**config.mk**
```make
export PLATFORM = ihp-sg13g2
export DESIGN_NAME = opcode_fetch_unit_flat
export DESIGN_NICKNAME = d
export VERILOG_FILES = /design/src/rtl/opcode_fetch_unit_if.sv /design/src/rtl/opcode_fetch_unit.sv /design/src/flat_wrapper.sv
export SDC_FILE = /design/constraint.sdc
export NUM_CORES = 1
export LEC_CHECK = 0
export ABC_AREA = 1
export BUFFER_PORTS_ARGS = -buffer_cell sg13g2_buf_2
export CAP_MARGIN = 20
export CORE_MARGIN = 20
export CORE_UTILIZATION = 51
export DETAILED_ROUTE_END_ITERATION = 10
export GPL_TIMING_DRIVEN = 0
export HOLD_SLACK_MARGIN = 0.06
export PLACE_DENSITY = 0.87
export SETUP_SLACK_MARGIN = 0.05
export SLEW_MARGIN = 20
export SYNTH_ARGS = -nofsm -noshare
export SYNTH_HDL_FRONTEND = slang
export SYNTH_SLANG_ARGS = --single-unit
```
**constraint.sdc**
```tcl
create_clock -name clock -period 2.05 [get_ports clock]
set_clock_uncertainty 0.15 [all_clocks]
set_input_delay 0.205 -clock clock [delete_from_list [all_inputs] [get_ports clock]]
set_output_delay 0.205 -clock clock [all_outputs]
set_load 0.005 [all_outputs]
```
**src/rtl/opcode_fetch_unit_if.sv**
```systemverilog
// Byte-wide read port between the fetch unit and instruction memory.
// The fetch unit is the master: it holds mem_req/mem_addr until memory
// answers with mem_ack, and mem_rdata is valid in that same cycle.
interface opcode_fetch_unit_if;
  logic        mem_req;
  logic [15:0] mem_addr;
  logic        mem_ack;
  logic [7:0]  mem_rdata;

  modport master (
    output mem_req,
    output mem_addr,
    input  mem_ack,
    input  mem_rdata
  );

  modport slave (
    input  mem_req,
    input  mem_addr,
    output mem_ack,
    output mem_rdata
  );
endinterface

```
**src/rtl/opcode_fetch_unit.sv**
```systemverilog
// Opcode/immediate fetch stage in front of the microcoded control unit.
// Holds the PC, reads opcode and operand bytes over a req/ack port, and
// pulses toggle_cb whenever the control unit must swap base/CB tables.
//
// state   | meaning
// IDLE    | no fetch in progress; pc_load, fetch_op and fetch_imm sampled here
// OP      | reading the opcode byte at PC
// CB_OP   | reading the byte that follows a CB prefix (never a prefix itself)
// IMM_LO  | reading the low operand byte
// IMM_HI  | reading the high operand byte (imm16 only)
module opcode_fetch_unit #(
  parameter logic [15:0] RESET_PC  = 16'h0000,
  parameter logic [7:0]  CB_PREFIX = 8'hCB
) (
  input  logic        clock,
  input  logic        reset,
  input  logic        fetch_op_i,
  input  logic [1:0]  fetch_imm_i,
  input  logic        pc_load_i,
  input  logic [15:0] pc_load_value_i,
  opcode_fetch_unit_if.master mem,
  output logic [7:0]  inst_buffer_o,
  output logic        inst_valid_o,
  output logic        toggle_cb_o,
  output logic [15:0] imm_data_o,
  output logic        imm_valid_o,
  output logic [15:0] pc_o,
  output logic        busy_o
);

  typedef enum logic [2:0] {
    S_IDLE   = 3'd0,
    S_OP     = 3'd1,
    S_CB_OP  = 3'd2,
    S_IMM_LO = 3'd3,
    S_IMM_HI = 3'd4
  } state_e;

  state_e      state_q, state_d;
  logic [15:0] pc_q, pc_d;
  logic        cb_active_q, cb_active_d;
  logic [7:0]  inst_buffer_q, inst_buffer_d;
  logic [15:0] imm_data_q, imm_data_d;
  logic        imm16_q, imm16_d;
  logic        inst_valid_q, inst_valid_d;
  logic        imm_valid_q, imm_valid_d;
  logic        toggle_cb_q, toggle_cb_d;

  logic idle;
  logic accept_op;
  logic accept_imm;
  logic ack;
  logic is_prefix;

  // Request decode; fetch_op outranks fetch_imm, which is then dropped
  always_comb begin
    idle       = (state_q == S_IDLE);
    accept_op  = idle && fetch_op_i;
    accept_imm = idle && !fetch_op_i && (fetch_imm_i != 2'd0);
    ack        = !idle && mem.mem_ack;
    is_prefix  = (mem.mem_rdata == CB_PREFIX);
  end

  // FSM state register
  always_ff @(posedge clock) begin
    if (reset) begin
      state_q <= S_IDLE;
    end else begin
      state_q <= state_d;
    end
  end

  // FSM next-state logic; every non-idle state waits indefinitely for ack
  always_comb begin
    state_d = state_q;
    case (state_q)
      S_IDLE: begin
        if (accept_op) begin
          state_d = S_OP;
        end else if (accept_imm) begin
          state_d = S_IMM_LO;
        end
      end
      S_OP: begin
        if (ack) begin
          state_d = is_prefix ? S_CB_OP : S_IDLE;
        end
      end
      S_CB_OP: begin
        if (ack) begin
          state_d = S_IDLE;
        end
      end
      S_IMM_LO: begin
        if (ack) begin
          state_d = imm16_q ? S_IMM_HI : S_IDLE;
        end
      end
      S_IMM_HI: begin
        if (ack) begin
          state_d = S_IDLE;
        end
      end
      default: state_d = S_IDLE;
    endcase
  end

  // FSM outputs: the memory port is driven from state and PC only
  always_comb begin
    mem.mem_req   = (state_q != S_IDLE);
    mem.mem_addr  = pc_q;
    busy_o        = (state_q != S_IDLE);
    inst_buffer_o = inst_buffer_q;
    inst_valid_o  = inst_valid_q;
    toggle_cb_o   = toggle_cb_q;
    imm_data_o    = imm_data_q;
    imm_valid_o   = imm_valid_q;
    pc_o          = pc_q;
  end

  // Datapath next values: PC, buffers and the one-cycle pulses
  always_comb begin
    pc_d          = pc_q;
    cb_active_d   = cb_active_q;
    inst_buffer_d = inst_buffer_q;
    imm_data_d    = imm_data_q;
    imm16_d       = imm16_q;
    inst_valid_d  = 1'b0;
    imm_valid_d   = 1'b0;
    toggle_cb_d   = 1'b0;

    // A load in IDLE lands before the request, so the first read uses it
    if (idle && pc_load_i) begin
      pc_d = pc_load_value_i;
    end
    if (ack) begin
      pc_d = pc_q + 16'd1;
    end

    // Put the control unit back on the base table before the next opcode
    if (accept_op && cb_active_q) begin
      cb_active_d = 1'b0;
      toggle_cb_d = 1'b1;
    end

    if (accept_imm) begin
      imm16_d = fetch_imm_i[1];
    end

    if (ack) begin
      case (state_q)
        S_OP: begin
          if (is_prefix) begin
            cb_active_d = 1'b1;
            toggle_cb_d = 1'b1;
          end else begin
            inst_buffer_d = mem.mem_rdata;
            inst_valid_d  = 1'b1;
          end
        end
        S_CB_OP: begin
          inst_buffer_d = mem.mem_rdata;
          inst_valid_d  = 1'b1;
        end
        S_IMM_LO: begin
          imm_data_d[7:0] = mem.mem_rdata;
          if (!imm16_q) begin
            imm_data_d[15:8] = 8'h00;
            imm_valid_d      = 1'b1;
          end
        end
        S_IMM_HI: begin
          imm_data_d[15:8] = mem.mem_rdata;
          imm_valid_d      = 1'b1;
        end
        default: ;
      endcase
    end
  end

  // Datapath registers; reset abandons any in-flight read and its ack
  always_ff @(posedge clock) begin
    if (reset) begin
      pc_q          <= RESET_PC;
      cb_active_q   <= 1'b0;
      inst_buffer_q <= 8'h00;
      imm_data_q    <= 16'h0000;
      imm16_q       <= 1'b0;
      inst_valid_q  <= 1'b0;
      imm_valid_q   <= 1'b0;
      toggle_cb_q   <= 1'b0;
    end else begin
      pc_q          <= pc_d;
      cb_active_q   <= cb_active_d;
      inst_buffer_q <= inst_buffer_d;
      imm_data_q    <= imm_data_d;
      imm16_q       <= imm16_d;
      inst_valid_q  <= inst_valid_d;
      imm_valid_q   <= imm_valid_d;
      toggle_cb_q   <= toggle_cb_d;
    end
  end

endmodule

```
**src/flat_wrapper.sv**
```systemverilog
// flat-port wrapper written by rule: the top's interface ports become plain ports
module opcode_fetch_unit_flat 
#(
  parameter logic [15:0] RESET_PC  = 16'h0000,
  parameter logic [7:0]  CB_PREFIX = 8'hCB
)
  (clock, reset, fetch_op_i, fetch_imm_i, pc_load_i, pc_load_value_i, inst_buffer_o, inst_valid_o, toggle_cb_o, imm_data_o, imm_valid_o, pc_o, busy_o, mem_mem_req, mem_mem_addr, mem_mem_ack, mem_mem_rdata);
  opcode_fetch_unit_if mem_i ();
  input  logic clock;
  input  logic reset;
  input  logic fetch_op_i;
  input  logic [1:0] fetch_imm_i;
  input  logic pc_load_i;
  input  logic [15:0] pc_load_value_i;
  output logic [7:0] inst_buffer_o;
  output logic inst_valid_o;
  output logic toggle_cb_o;
  output logic [15:0] imm_data_o;
  output logic imm_valid_o;
  output logic [15:0] pc_o;
  output logic busy_o;
  output wire logic [$bits(mem_i.mem_req)-1:0] mem_mem_req;
  output wire logic [$bits(mem_i.mem_addr)-1:0] mem_mem_addr;
  input wire logic [$bits(mem_i.mem_ack)-1:0] mem_mem_ack;
  input wire logic [$bits(mem_i.mem_rdata)-1:0] mem_mem_rdata;
  assign mem_mem_req = mem_i.mem_req;
  assign mem_mem_addr = mem_i.mem_addr;
  assign mem_i.mem_ack = mem_mem_ack;
  assign mem_i.mem_rdata = mem_mem_rdata;
  opcode_fetch_unit #(.RESET_PC(RESET_PC), .CB_PREFIX(CB_PREFIX)) u_core (.clock(clock), .reset(reset), .fetch_op_i(fetch_op_i), .fetch_imm_i(fetch_imm_i), .pc_load_i(pc_load_i), .pc_load_value_i(pc_load_value_i), .mem(mem_i), .inst_buffer_o(inst_buffer_o), .inst_valid_o(inst_valid_o), .toggle_cb_o(toggle_cb_o), .imm_data_o(imm_data_o), .imm_valid_o(imm_valid_o), .pc_o(pc_o), .busy_o(busy_o));
endmodule
```
==> results of run 1 <==
## cells in the mapped netlist (all sizes together)
| cell | count | area share (%) |
|---|---|---|
| a21o | 4 | 1.1 |
| a21oi | 45 | 9.3 |
| a221oi | 5 | 1.6 |
| a22oi | 5 | 1.2 |
| and2 | 1 | 0.20 |
| buf | 30 | 5.0 |
| dfrbpq | 48 | 53 |
| inv | 43 | 5.5 |
| nand2 | 25 | 4.2 |
| nand2b | 6 | 1.2 |
| nand3 | 15 | 3.1 |
| nand3b | 1 | 0.28 |
| nand4 | 3 | 0.73 |
| nor2 | 18 | 2.9 |
| nor2b | 1 | 0.20 |
| nor3 | 11 | 2.7 |
| nor4 | 3 | 0.73 |
| o21ai | 31 | 6.3 |
| tiehi | 1 | 0.16 |
| xnor2 | 2 | 0.65 |
## power by group through the flow
stage	Combinational [mW]	Sequential (mW)	Clock, mW
floorplan	0.515	1.62	0
global placement	0.855	1.63	0
detailed placement	0.920	1.64	0
CTS	0.951	1.63	0.366
global route	1.08	1.64	0.394
finish	0.976	1.63	0.360
## state kept, by name, summed over array words and instances, names as in the netlist
| name | count |
|---|---|
| u_core.imm_data_o | 16 |
| u_core.mem.mem_addr | 16 |
| u_core.inst_buffer_o | 8 |
| u_core.state_q | 3 |
| u_core.cb_active_q | 1 |
| u_core.imm16_q | 1 |
| u_core.imm_valid_o | 1 |
| u_core.inst_valid_o | 1 |
| u_core.toggle_cb_o | 1 |
## worst max-delay path by stage
stage / endpoint / depth (start not counted)
2_1_floorplan: u_core.mem.mem_addr[15] / 11
3_3_place_gp: u_core.mem.mem_addr[15] / 11
3_5_place_dp: u_core.mem.mem_addr[15] / 11
4_1_cts: u_core.mem.mem_addr[15] / 11
5_1_grt: u_core.mem.mem_addr[15] / 12
6_report: u_core.imm_data_o[15] / 10
## layout make-up
class	instances	area [um^2]	share of cell area [%]
repair buffers	131	1334	21.24
flip-flops and latches	48	2351	37.45
multi-input cells	176	1644	26.18
clock buffers	9	130.6	2.080
plain buffers	30	225.0	3.583
tie cells	48	348.4	5.548
inverters	43	246.8	3.929
## stage by stage
stage | power [mW] | instances | hold slack, ns | util (%)
floorplan | 2.139 | 345 | 0.1233 | -
global placement | 2.488 | 436 | 0.1261 | 66.60
detailed placement | 2.564 | 450 | 0.1304 | 67.81
CTS | 2.943 | 482 | 0.06108 | 73.80
global route | 3.114 | 485 | 0.07625 | 74.33
finish | 2.964 | 485 | 0.06474 | 74.33
## worst max-delay path: stages (launching register included)
cell and delay (ns):
sg13g2_dfrbpq_1 0.21, sg13g2_nor2_1 0.11, sg13g2_nand2_2 0.12, sg13g2_nand2_1 0.11
sg13g2_inv_1 0.15, sg13g2_o21ai_1 0.07, sg13g2_buf_1 0.09, sg13g2_buf_1 0.15
sg13g2_nand2_1 0.10, sg13g2_a21oi_1 0.09, sg13g2_dlygate4sd3_1 0.38
## per-layer routing
layer | up-vias | global-route usage [%]
Metal1 | 1351 | -
Metal2 | 1187 | 24.84
Metal3 | 111 | 12.08
Metal4 | 2 | 0.2697
Metal5 | - | 0
## timing repair
item | 4_1_cts | 5_1_grt
hold endpoints to repair | 26 | 0
resized for setup | 0 | 2
setup buffers | 0 | 3
hold buffers | 23 | 0
endpoints found under the setup margin | 0 | 7
## kinds of logic after synthesis
family | synth area share (%)
compound gates | 19.57
other cells | 0.1627
simple gates | 16.31
xor+xnor | 0.6510
flops | 52.73
buf+inv | 10.58
==> flow_summary_export.csv, run 1 <==
group,metric,value,unit
setup_path,reg2reg_depth,10,
cts,tritoncts,"done",
synthesis,ys_seq_area_share,52.73,%
setup_path,timing.rr.end,"u_core.imm_data_o[15]",
grt,number_of_global_route_vias_before_repair,2627,
cts,clock-sinks,48,
setup_path,critPathLaunchType,"register",
drt,drt-pass1-iter-count,4,
sta,tns,0,ns
setup_path,worst_r2r_startpoint,"u_core.state_q[1]",
sta,report.final.slew_viol_count,0,
outcome,run_status,"complete, no violations",
drt,post-route-drc-count,0,
cts,worstSkewPairLatency,0.23,ns
placement,port_buffers,91,
synthesis,syn_avg_cell_area,14.97,um^2
power_and_ir_drop,power_frac_comb,32.9,%
grt,grt_overflow_total,0,
sta,setup_slack,0.1831,ns
cts,cts_max_path_buffers,2,
power_and_ir_drop,sw_frac_of_total,29.16,%
drt,wl_per_cell,23.76,um
floorplanning,starting_density,52.79,%
synthesis,synth_cell_types,25,
drt,wl_metal3,4427,um
sta,setup_violations,0,
sta,slew-limit-headroom,88.83,%
placement,placement.setup.worst_slack,0.1455,ns
drt,detail-route-antenna-nets,0,
flow_run,max_cap_check_violation_count,0,
hold_path,worst_hold_path_type,"input pin to register",
placement,gp_routability_congestion,0.5195,
floorplanning,fp-row-count,24,
hold_path,min_path_cells,3,
finish,final_layout_size_suffix_gt1_share,23.09,%
drt,route.detailed.vias_per_inst,5.466,
synthesis,syn_inst,298,
setup_path,critPathCaptureType,"register",
floorplanning,die_h,133.5,um
synthesis,yosys_register_bits,48,
finish,final_cell_mix,"sg13g2_buf_2 (92), sg13g2_dfrbpq_1 (48), sg13g2_tiehi (48)",
drt,topRoutingLayerUsed,"Metal5",
power_and_ir_drop,internal_power,2.100,mW
power_and_ir_drop,cellLeakagePower,178.0,nW
setup_path,worst_path_required_time,2.01,ns
power_and_ir_drop,share_seq_of_total_power,54.9,%
setup_path,timing.critical_path.from,"u_core.state_q[1]",
power_and_ir_drop,pwr-share-clk,12.1,%
setup_path,cp.arrival,1.83,ns
placement,detailed_place.area,5728,um^2
sta,final_min_period_over_clock_period,91.07,%
hold_path,end_point_of_the_worst_hold_path,"u_core.mem.mem_addr[8]",
floorplanning,floorplan.io_pins,92,
floorplanning,tap_cell_count,0,
cts,cts_max_level,3,
grt,grt_use_total,8.858,%
synthesis,netlist_area,4460,um^2
setup_path,worst-r2r-setup-slack,0.18,ns
sta,rsz_0062_raised_after_global_routing,"no",
synthesis,yosys_warnings,1,
power_and_ir_drop,power-per-cell-area,472.0,nW/um^2
finish,finalNetCount,518,
sta,number_of_max_fanout_violations_in_the_final_report,0,
drt,dr_wl_metal4,639,um
sta,period_minus_slack,1.867,ns
hold_path,hold_path_startpoint,"pc_load_value_i[8]",
floorplanning,fp.dieArea,17830,um^2
cts,tritoncts.num_buffers,9,
finish,fill_cells,369,
cts,clk_pin_slew_worst_paths,0.05,ns
grt,grt_max_degree,9,
placement,detailedPlacementHpwl,8762,um
sta,final-hold-violation-count,0,
finish,insertedDiodeCount,0,
sta,max_freq,535.7,MHz
finish,cell_area_after_layout,6280,um^2
setup_path,timing.critical_path.fanout_max,8,
cts,clock_tree.root_cell,"sg13g2_buf_4",
sta,transition_time_of_the_tightest_slew_check_pin,0.2801,ns
grt,grt_antenna_before_repair,0,
drt,routed_wl,11520,um
grt,grt_pass1_wl,17240,um
floorplanning,floorplan.core_area,8448,um^2
finish,layout-area-overhead-vs-synth,40.81,%
floorplanning,dieWidth,133.5,um
power_and_ir_drop,worst_ir_drop_vdd,6.301,mV
finish,layout_commonest_cell,"sg13g2_buf_2",
drt,detailroute.via_count,2651,
power_and_ir_drop,total_switching_power,864.2,uW
drt,drt-initial-drc-count,196,
setup_path,critical_path_class,"register to register",
drt,detail_route.wirelength.metal2,6441,um
Power figures use the tool's default switching activity.
==> run 2: changes to the inputs <==
--- a/config.mk
+++ b/config.mk
@@ -9,11 +9,11 @@
 export BUFFER_PORTS_ARGS = -buffer_cell sg13g2_buf_2
 export CAP_MARGIN = 20
 export CORE_MARGIN = 20
-export CORE_UTILIZATION = 51
+export CORE_UTILIZATION = 50
 export DETAILED_ROUTE_END_ITERATION = 10
 export GPL_TIMING_DRIVEN = 0
 export HOLD_SLACK_MARGIN = 0.06
-export PLACE_DENSITY = 0.87
+export PLACE_DENSITY = 0.86
 export SETUP_SLACK_MARGIN = 0.05
 export SLEW_MARGIN = 20
 export SYNTH_ARGS = -nofsm -noshare
==> flow_summary_export.csv, run 2 (same netlist as run 1, synthesis figures left out) <==
group,metric,value,unit
outcome,run_status,"complete, no violations",
sta,transition_time_of_the_tightest_slew_check_pin,0.2742,ns
finish,fill_cells,401,
cts,tritoncts.num_buffers,9,
setup_path,worst_r2r_startpoint,"u_core.mem.mem_addr[0]",
setup_path,critPathCaptureType,"register",
drt,drt-pass1-iter-count,4,
drt,drt-initial-drc-count,169,
floorplanning,fp.dieArea,18080,um^2
placement,gp_routability_congestion,0.5175,
setup_path,critical-path-top-cell-by-count,"sg13g2_buf_1",
floorplanning,starting_density,52.25,%
drt,route.detailed.vias_per_inst,5.525,
setup_path,path_cells,"dlygate4sd3_1 -> buf_2 -> nand4_1 -> nor4_2 -> nor2b_1 -> o21ai_1 -> buf_1 -> buf_1 -> buf_1 -> o21ai_1 -> a21oi_1",
cts,cts_max_path_buffers,2,
grt,grt_overflow_total,0,
cts,cts_max_level,3,
finish,finalNetCount,521,
placement,detailedPlacementHpwl,8737,um
placement,post_place_cells,450,
sta,period_minus_slack,1.874,ns
setup_path,cp.arrival,1.83,ns
placement,port_buffers,91,
hold_path,worst_hold_path_type,"input pin to register",
setup_path,timing.critical_path.slowest_cell_delay,0.36,ns
drt,routed_wl,11690,um
drt,detailroute.via_count,2696,
drt,post-route-drc-count,0,
flow_run,max_cap_check_violation_count,0,
finish,final_cell_mix,"sg13g2_buf_2 (94), sg13g2_buf_1 (49), sg13g2_dfrbpq_1 (48), sg13g2_tiehi (48), sg13g2_a21oi_1 (44)",
drt,detail-route-antenna-nets,0,
drt,wl_per_cell,23.95,um
floorplanning,dieWidth,134.4,um
cts,clk_pin_slew_worst_paths,0.05,ns
setup_path,reg2reg_depth,12,
setup_path,critical_path_class,"input pin to register",
setup_path,cp_top_family,"buffers and inverters",
sta,final-hold-violation-count,0,
hold_path,hold_path_startpoint,"reset",
sta,setup_slack,0.1759,ns
setup_path,timing.critical_path.slowest_stage_cell,"sg13g2_dlygate4sd3_1",
floorplanning,tap_cell_count,0,
setup_path,critPathLaunchType,"input pin",
sta,tns,0,ns
sta,setup_violations,0,
grt,number_of_global_route_vias_before_repair,2525,
setup_path,timing.critical_path.fanout_max,8,
sta,number_of_max_fanout_violations_in_the_final_report,0,
floorplanning,die_h,134.4,um
sta,hold_slack,0.07114,ns
setup_path,worst_path_required_time,2.01,ns
grt,grt_use_total,8.782,%
power_and_ir_drop,power-per-cell-area,471.1,nW/um^2
finish,final_layout_size_suffix_gt1_share,23.16,%
floorplanning,fp-row-count,24,
floorplanning,floorplan.core_area,8535,um^2
cts,clock_tree.root_cell,"sg13g2_buf_4",
cts,tritoncts,"done",
hold_path,end_point_of_the_worst_hold_path,"u_core.imm_data_o[15]",
hold_path,min_path_cells,3,
power_and_ir_drop,total_power,2.953,mW
finish,layout_commonest_cell,"sg13g2_buf_2",
setup_path,crit_buf_inv,5,
cts,worstSkewPairLatency,0.23,ns
sta,rsz_0062_raised_after_global_routing,"no",
finish,layout-area-overhead-vs-synth,40.56,%
sta,max_freq,533.6,MHz
cts,clock-sinks,48,
power_and_ir_drop,worst_ir_drop_vdd,4.443,mV
setup_path,timing.rr.end,"u_core.mem.mem_addr[15]",
grt,grt_max_degree,9,
floorplanning,floorplan.io_pins,92,
grt,grt_antenna_before_repair,0,
sta,final_min_period_over_clock_period,91.42,%
sta,report.final.slew_viol_count,0,
sta,slew-limit-headroom,89.07,%
finish,final-instance-count-excl-fill,488,
setup_path,worst-r2r-setup-slack,0.21,ns
placement,placement.setup.worst_slack,0.06798,ns
grt,grt_pass1_wl,17200,um
finish,insertedDiodeCount,0,
power_and_ir_drop,cellLeakagePower,180.5,nW
==> run 2: cell types whose count changed in the layout (fill, tap and decap cells not counted) <==
cell | previous run | this run
sg13g2_nand2_2 | 3 | 2
sg13g2_buf_1 | 44 | 49
sg13g2_buf_4 | 11 | 10
sg13g2_inv_1 | 42 | 41
sg13g2_nand2_1 | 22 | 23
sg13g2_dlygate4sd3_1 | 23 | 20
sg13g2_inv_2 | 0 | 1
sg13g2_buf_2 | 92 | 94
==> run 2: report_power, final <==
| part | total, mW | switching [mW] | internal (mW) |
|---|---|---|---|
| registers | 1.63 | 0.107 | 1.52 |
| clock network | 0.362 | 0.200 | 0.162 |
| logic | 0.966 | 0.549 | 0.417 |
==> run 2: worst min-delay path, cell delays in order <==
cell and delay, ns:
sg13g2_buf_2 0.07, sg13g2_buf_1 0.10, sg13g2_a21oi_1 0.05
==> run 2: layout make-up <==
class | count | area, um^2 | share of cell area, %
sequential | 48 | 2351 | 37.51
tie | 48 | 348.4 | 5.557
timing repair buffer | 134 | 1325 | 21.13
multi-input combinational | 176 | 1640 | 26.16
inverter | 43 | 248.6 | 3.965
buffer | 30 | 225.0 | 3.589
clock buffer | 9 | 130.6 | 2.084
==> run 2: how the worst max path moves through the flow <==
| stage | end | start | cells past startpoint |
|---|---|---|---|
| after floorplan | u_core.mem.mem_addr[15] | u_core.mem.mem_addr[2] | 11 |
| after global placement | u_core.mem.mem_addr[15] | u_core.mem.mem_addr[0] | 11 |
| after detailed placement | u_core.mem.mem_addr[15] | u_core.mem.mem_addr[0] | 10 |
| after CTS | u_core.mem.mem_addr[15] | u_core.mem.mem_addr[0] | 10 |
| after global routing | u_core.mem.mem_addr[13] | u_core.mem.mem_addr[0] | 13 |
| final | u_core.inst_buffer_o[3] | mem_mem_rdata[1] | 11 |
==> run 2: per-layer routing <==
layer / track usage (%) / wire length [um] / vias to the layer above
Metal5: 0 / 0 / -
Metal2: 25.41 / 6496 / 1189
Metal1: - / - / 1355
Metal3: 11.41 / 4303 / 152
Metal4: 0.1859 / 890 / 0
==> run 2: per-stage QoR <==
step	utilization, %	instance area (um^2)
finish	73.45	6269
global route	73.45	6269
CTS	72.28	6169
detailed placement	67.11	5728
global placement	65.92	5626
floorplan	-	4801
==> run 2: what timing repair did <==
item                                    CTS  global route
endpoints found under the setup margin    0             7
setup buffers                             0             9
hold endpoints to repair                 23             1
resized for setup                         0             3
hold buffers                             19             1
==> run 3: changes to the inputs <==
--- a/config.mk
+++ b/config.mk
@@ -13,7 +13,7 @@
 export DETAILED_ROUTE_END_ITERATION = 10
 export GPL_TIMING_DRIVEN = 0
 export HOLD_SLACK_MARGIN = 0.06
-export PLACE_DENSITY = 0.86
+export PLACE_DENSITY = 0.8
 export SETUP_SLACK_MARGIN = 0.05
 export SLEW_MARGIN = 20
 export SYNTH_ARGS = -nofsm -noshare
==> flow_summary_export.csv, run 3 (same netlist as run 1, synthesis figures left out) <==
group,metric,value,unit
hold_path,min_path_cells,3,
placement,post_place_cells,450,
drt,drt-initial-drc-count,196,
cts,tritoncts,"done",
power_and_ir_drop,cellLeakagePower,181.3,nW
placement,gp_routability_congestion,0.5264,
finish,insertedDiodeCount,0,
sta,final_min_period_over_clock_period,92.57,%
power_and_ir_drop,worst_ir_drop_vdd,5.017,mV
setup_path,cp.arrival,1.86,ns
cts,clk_pin_slew_worst_paths,0.05,ns
floorplanning,starting_density,52.25,%
setup_path,critical_path_class,"register to register",
sta,slew-limit-headroom,89.67,%
finish,layout-area-overhead-vs-synth,40.60,%
drt,detailroute.via_count,2556,
power_and_ir_drop,power-per-cell-area,469.5,nW/um^2
floorplanning,floorplan.core_area,8535,um^2
sta,period_minus_slack,1.898,ns
floorplanning,dieWidth,134.4,um
setup_path,worst_path_required_time,2.01,ns
sta,setup_violations,0,
grt,grt_overflow_total,0,
finish,layout_commonest_cell,"sg13g2_buf_2",
setup_path,critPathLaunchType,"register",
floorplanning,die_h,134.4,um
cts,clock_tree.root_cell,"sg13g2_buf_4",
grt,grt_pass1_wl,16820,um
hold_path,hold_path_startpoint,"pc_load_value_i[8]",
cts,cts_max_path_buffers,2,
placement,port_buffers,91,
finish,final-instance-count-excl-fill,485,
sta,transition_time_of_the_tightest_slew_check_pin,0.2590,ns
sta,hold_slack,0.07608,ns
grt,grt_max_degree,9,
drt,drt-pass1-iter-count,4,
outcome,run_status,"complete, no violations",
drt,post-route-drc-count,0,
grt,grt_use_total,8.542,%
drt,route.detailed.vias_per_inst,5.270,
power_and_ir_drop,total_power,2.944,mW
cts,tritoncts.num_buffers,9,
floorplanning,floorplan.io_pins,92,
cts,clock-sinks,48,
cts,cts_max_level,3,
sta,report.final.slew_viol_count,0,
drt,wl_per_cell,22.94,um
grt,grt_antenna_before_repair,0,
hold_path,worst_hold_path_type,"input pin to register",
setup_path,worst_r2r_startpoint,"u_core.mem.mem_addr[0]",
setup_path,reg2reg_depth,13,
finish,final_layout_size_suffix_gt1_share,23.09,%
floorplanning,tap_cell_count,0,
cts,worstSkewPairLatency,0.23,ns
setup_path,timing.critical_path.fanout_max,5,
finish,postLayoutCoreUtil,73.47,%
drt,detail-route-antenna-nets,0,
sta,max_freq,527.0,MHz
setup_path,timing.critical_path.from,"u_core.mem.mem_addr[0]",
placement,detailedPlacementHpwl,8662,um
finish,final_cell_mix,"sg13g2_buf_2 (92), sg13g2_dfrbpq_1 (48), sg13g2_tiehi (48)",
finish,finalNetCount,518,
sta,number_of_max_fanout_violations_in_the_final_report,0,
sta,final-hold-violation-count,0,
floorplanning,fp.dieArea,18080,um^2
flow_run,max_cap_check_violation_count,0,
setup_path,critPathCaptureType,"register",
drt,routed_wl,11130,um
grt,number_of_global_route_vias_before_repair,2591,
floorplanning,fp-row-count,24,
## run 3: changes by cell type in the layout (fill, tap and decap cells not counted)
cell                  delta
sg13g2_nand2_2           +1
sg13g2_inv_2             -1
sg13g2_inv_1             +1
sg13g2_buf_1             -4
sg13g2_buf_4             +1
sg13g2_buf_2             -2
sg13g2_dlygate4sd3_1     +2
sg13g2_nand2_1           -1
## run 3: timing repair
item                                    in CTS  in global routing
endpoints found under the setup margin       0                  5
hold buffers                                22                  0
hold endpoints to repair                    25                  0
setup buffers                                0                  4
gates resized for setup                      0                  2
## run 3: through the flow
stage                     setup slack (ns)  cell area, um^2  setup TNS, ns
after global placement              0.1851             5626              0
after CTS                           0.1092             6218              0
final                               0.1524             6271              0
after floorplan                     0.4213             4801              0
after detailed placement            0.1248             5728              0
after global routing             -0.007006             6271      -0.007006
## run 3: final timing paths
check	endpoint	slack (ns)
max reg2reg	u_core.mem.mem_addr[15]	0.15
min reg2reg	u_core.inst_buffer_o[4]	0.14
min	u_core.mem.mem_addr[8]	0.08
max	u_core.mem.mem_addr[15]	0.15
## run 3: worst max-delay path, cell delays in order (launching register included)
cell and delay, ns:
sg13g2_dfrbpq_1 0.25, sg13g2_nand2_2 0.09, sg13g2_nor3_2 0.14, sg13g2_nand4_1 0.16, sg13g2_buf_4 0.12, sg13g2_nor3_2 0.12
sg13g2_nand4_1 0.17, sg13g2_buf_2 0.13, sg13g2_nor3_2 0.14, sg13g2_nand2_2 0.09, sg13g2_nand2_1 0.05, sg13g2_nand3_1 0.07
sg13g2_nand2_1 0.05, sg13g2_a21oi_2 0.05
## run 3: per-layer routing
layer	vias up	track usage, %	wire (um)
Metal5	-	0	0
Metal4	0	0	322
Metal3	61	12.38	4667
Metal2	1149	23.18	6138
Metal1	1346	-	-
## run 3: final cells by class
| cell class | count | area [um^2] |
|---|---|---|
| plain buffers | 30 | 225.0 |
| clock buffers | 9 | 130.6 |
| fillers | 397 | 2264 |
| inverters | 43 | 246.8 |
| multi-input cells | 176 | 1644 |
| flip-flops and latches | 48 | 2351 |
| tie cells | 48 | 348.4 |
| repair buffers | 131 | 1325 |
## run 3: power breakdown
| group | switching [mW] | total [mW] | internal [mW] |
|---|---|---|---|
| Combinational | 0.535 | 0.953 | 0.418 |
| Clock | 0.202 | 0.364 | 0.162 |
| Sequential | 0.109 | 1.63 | 1.52 |
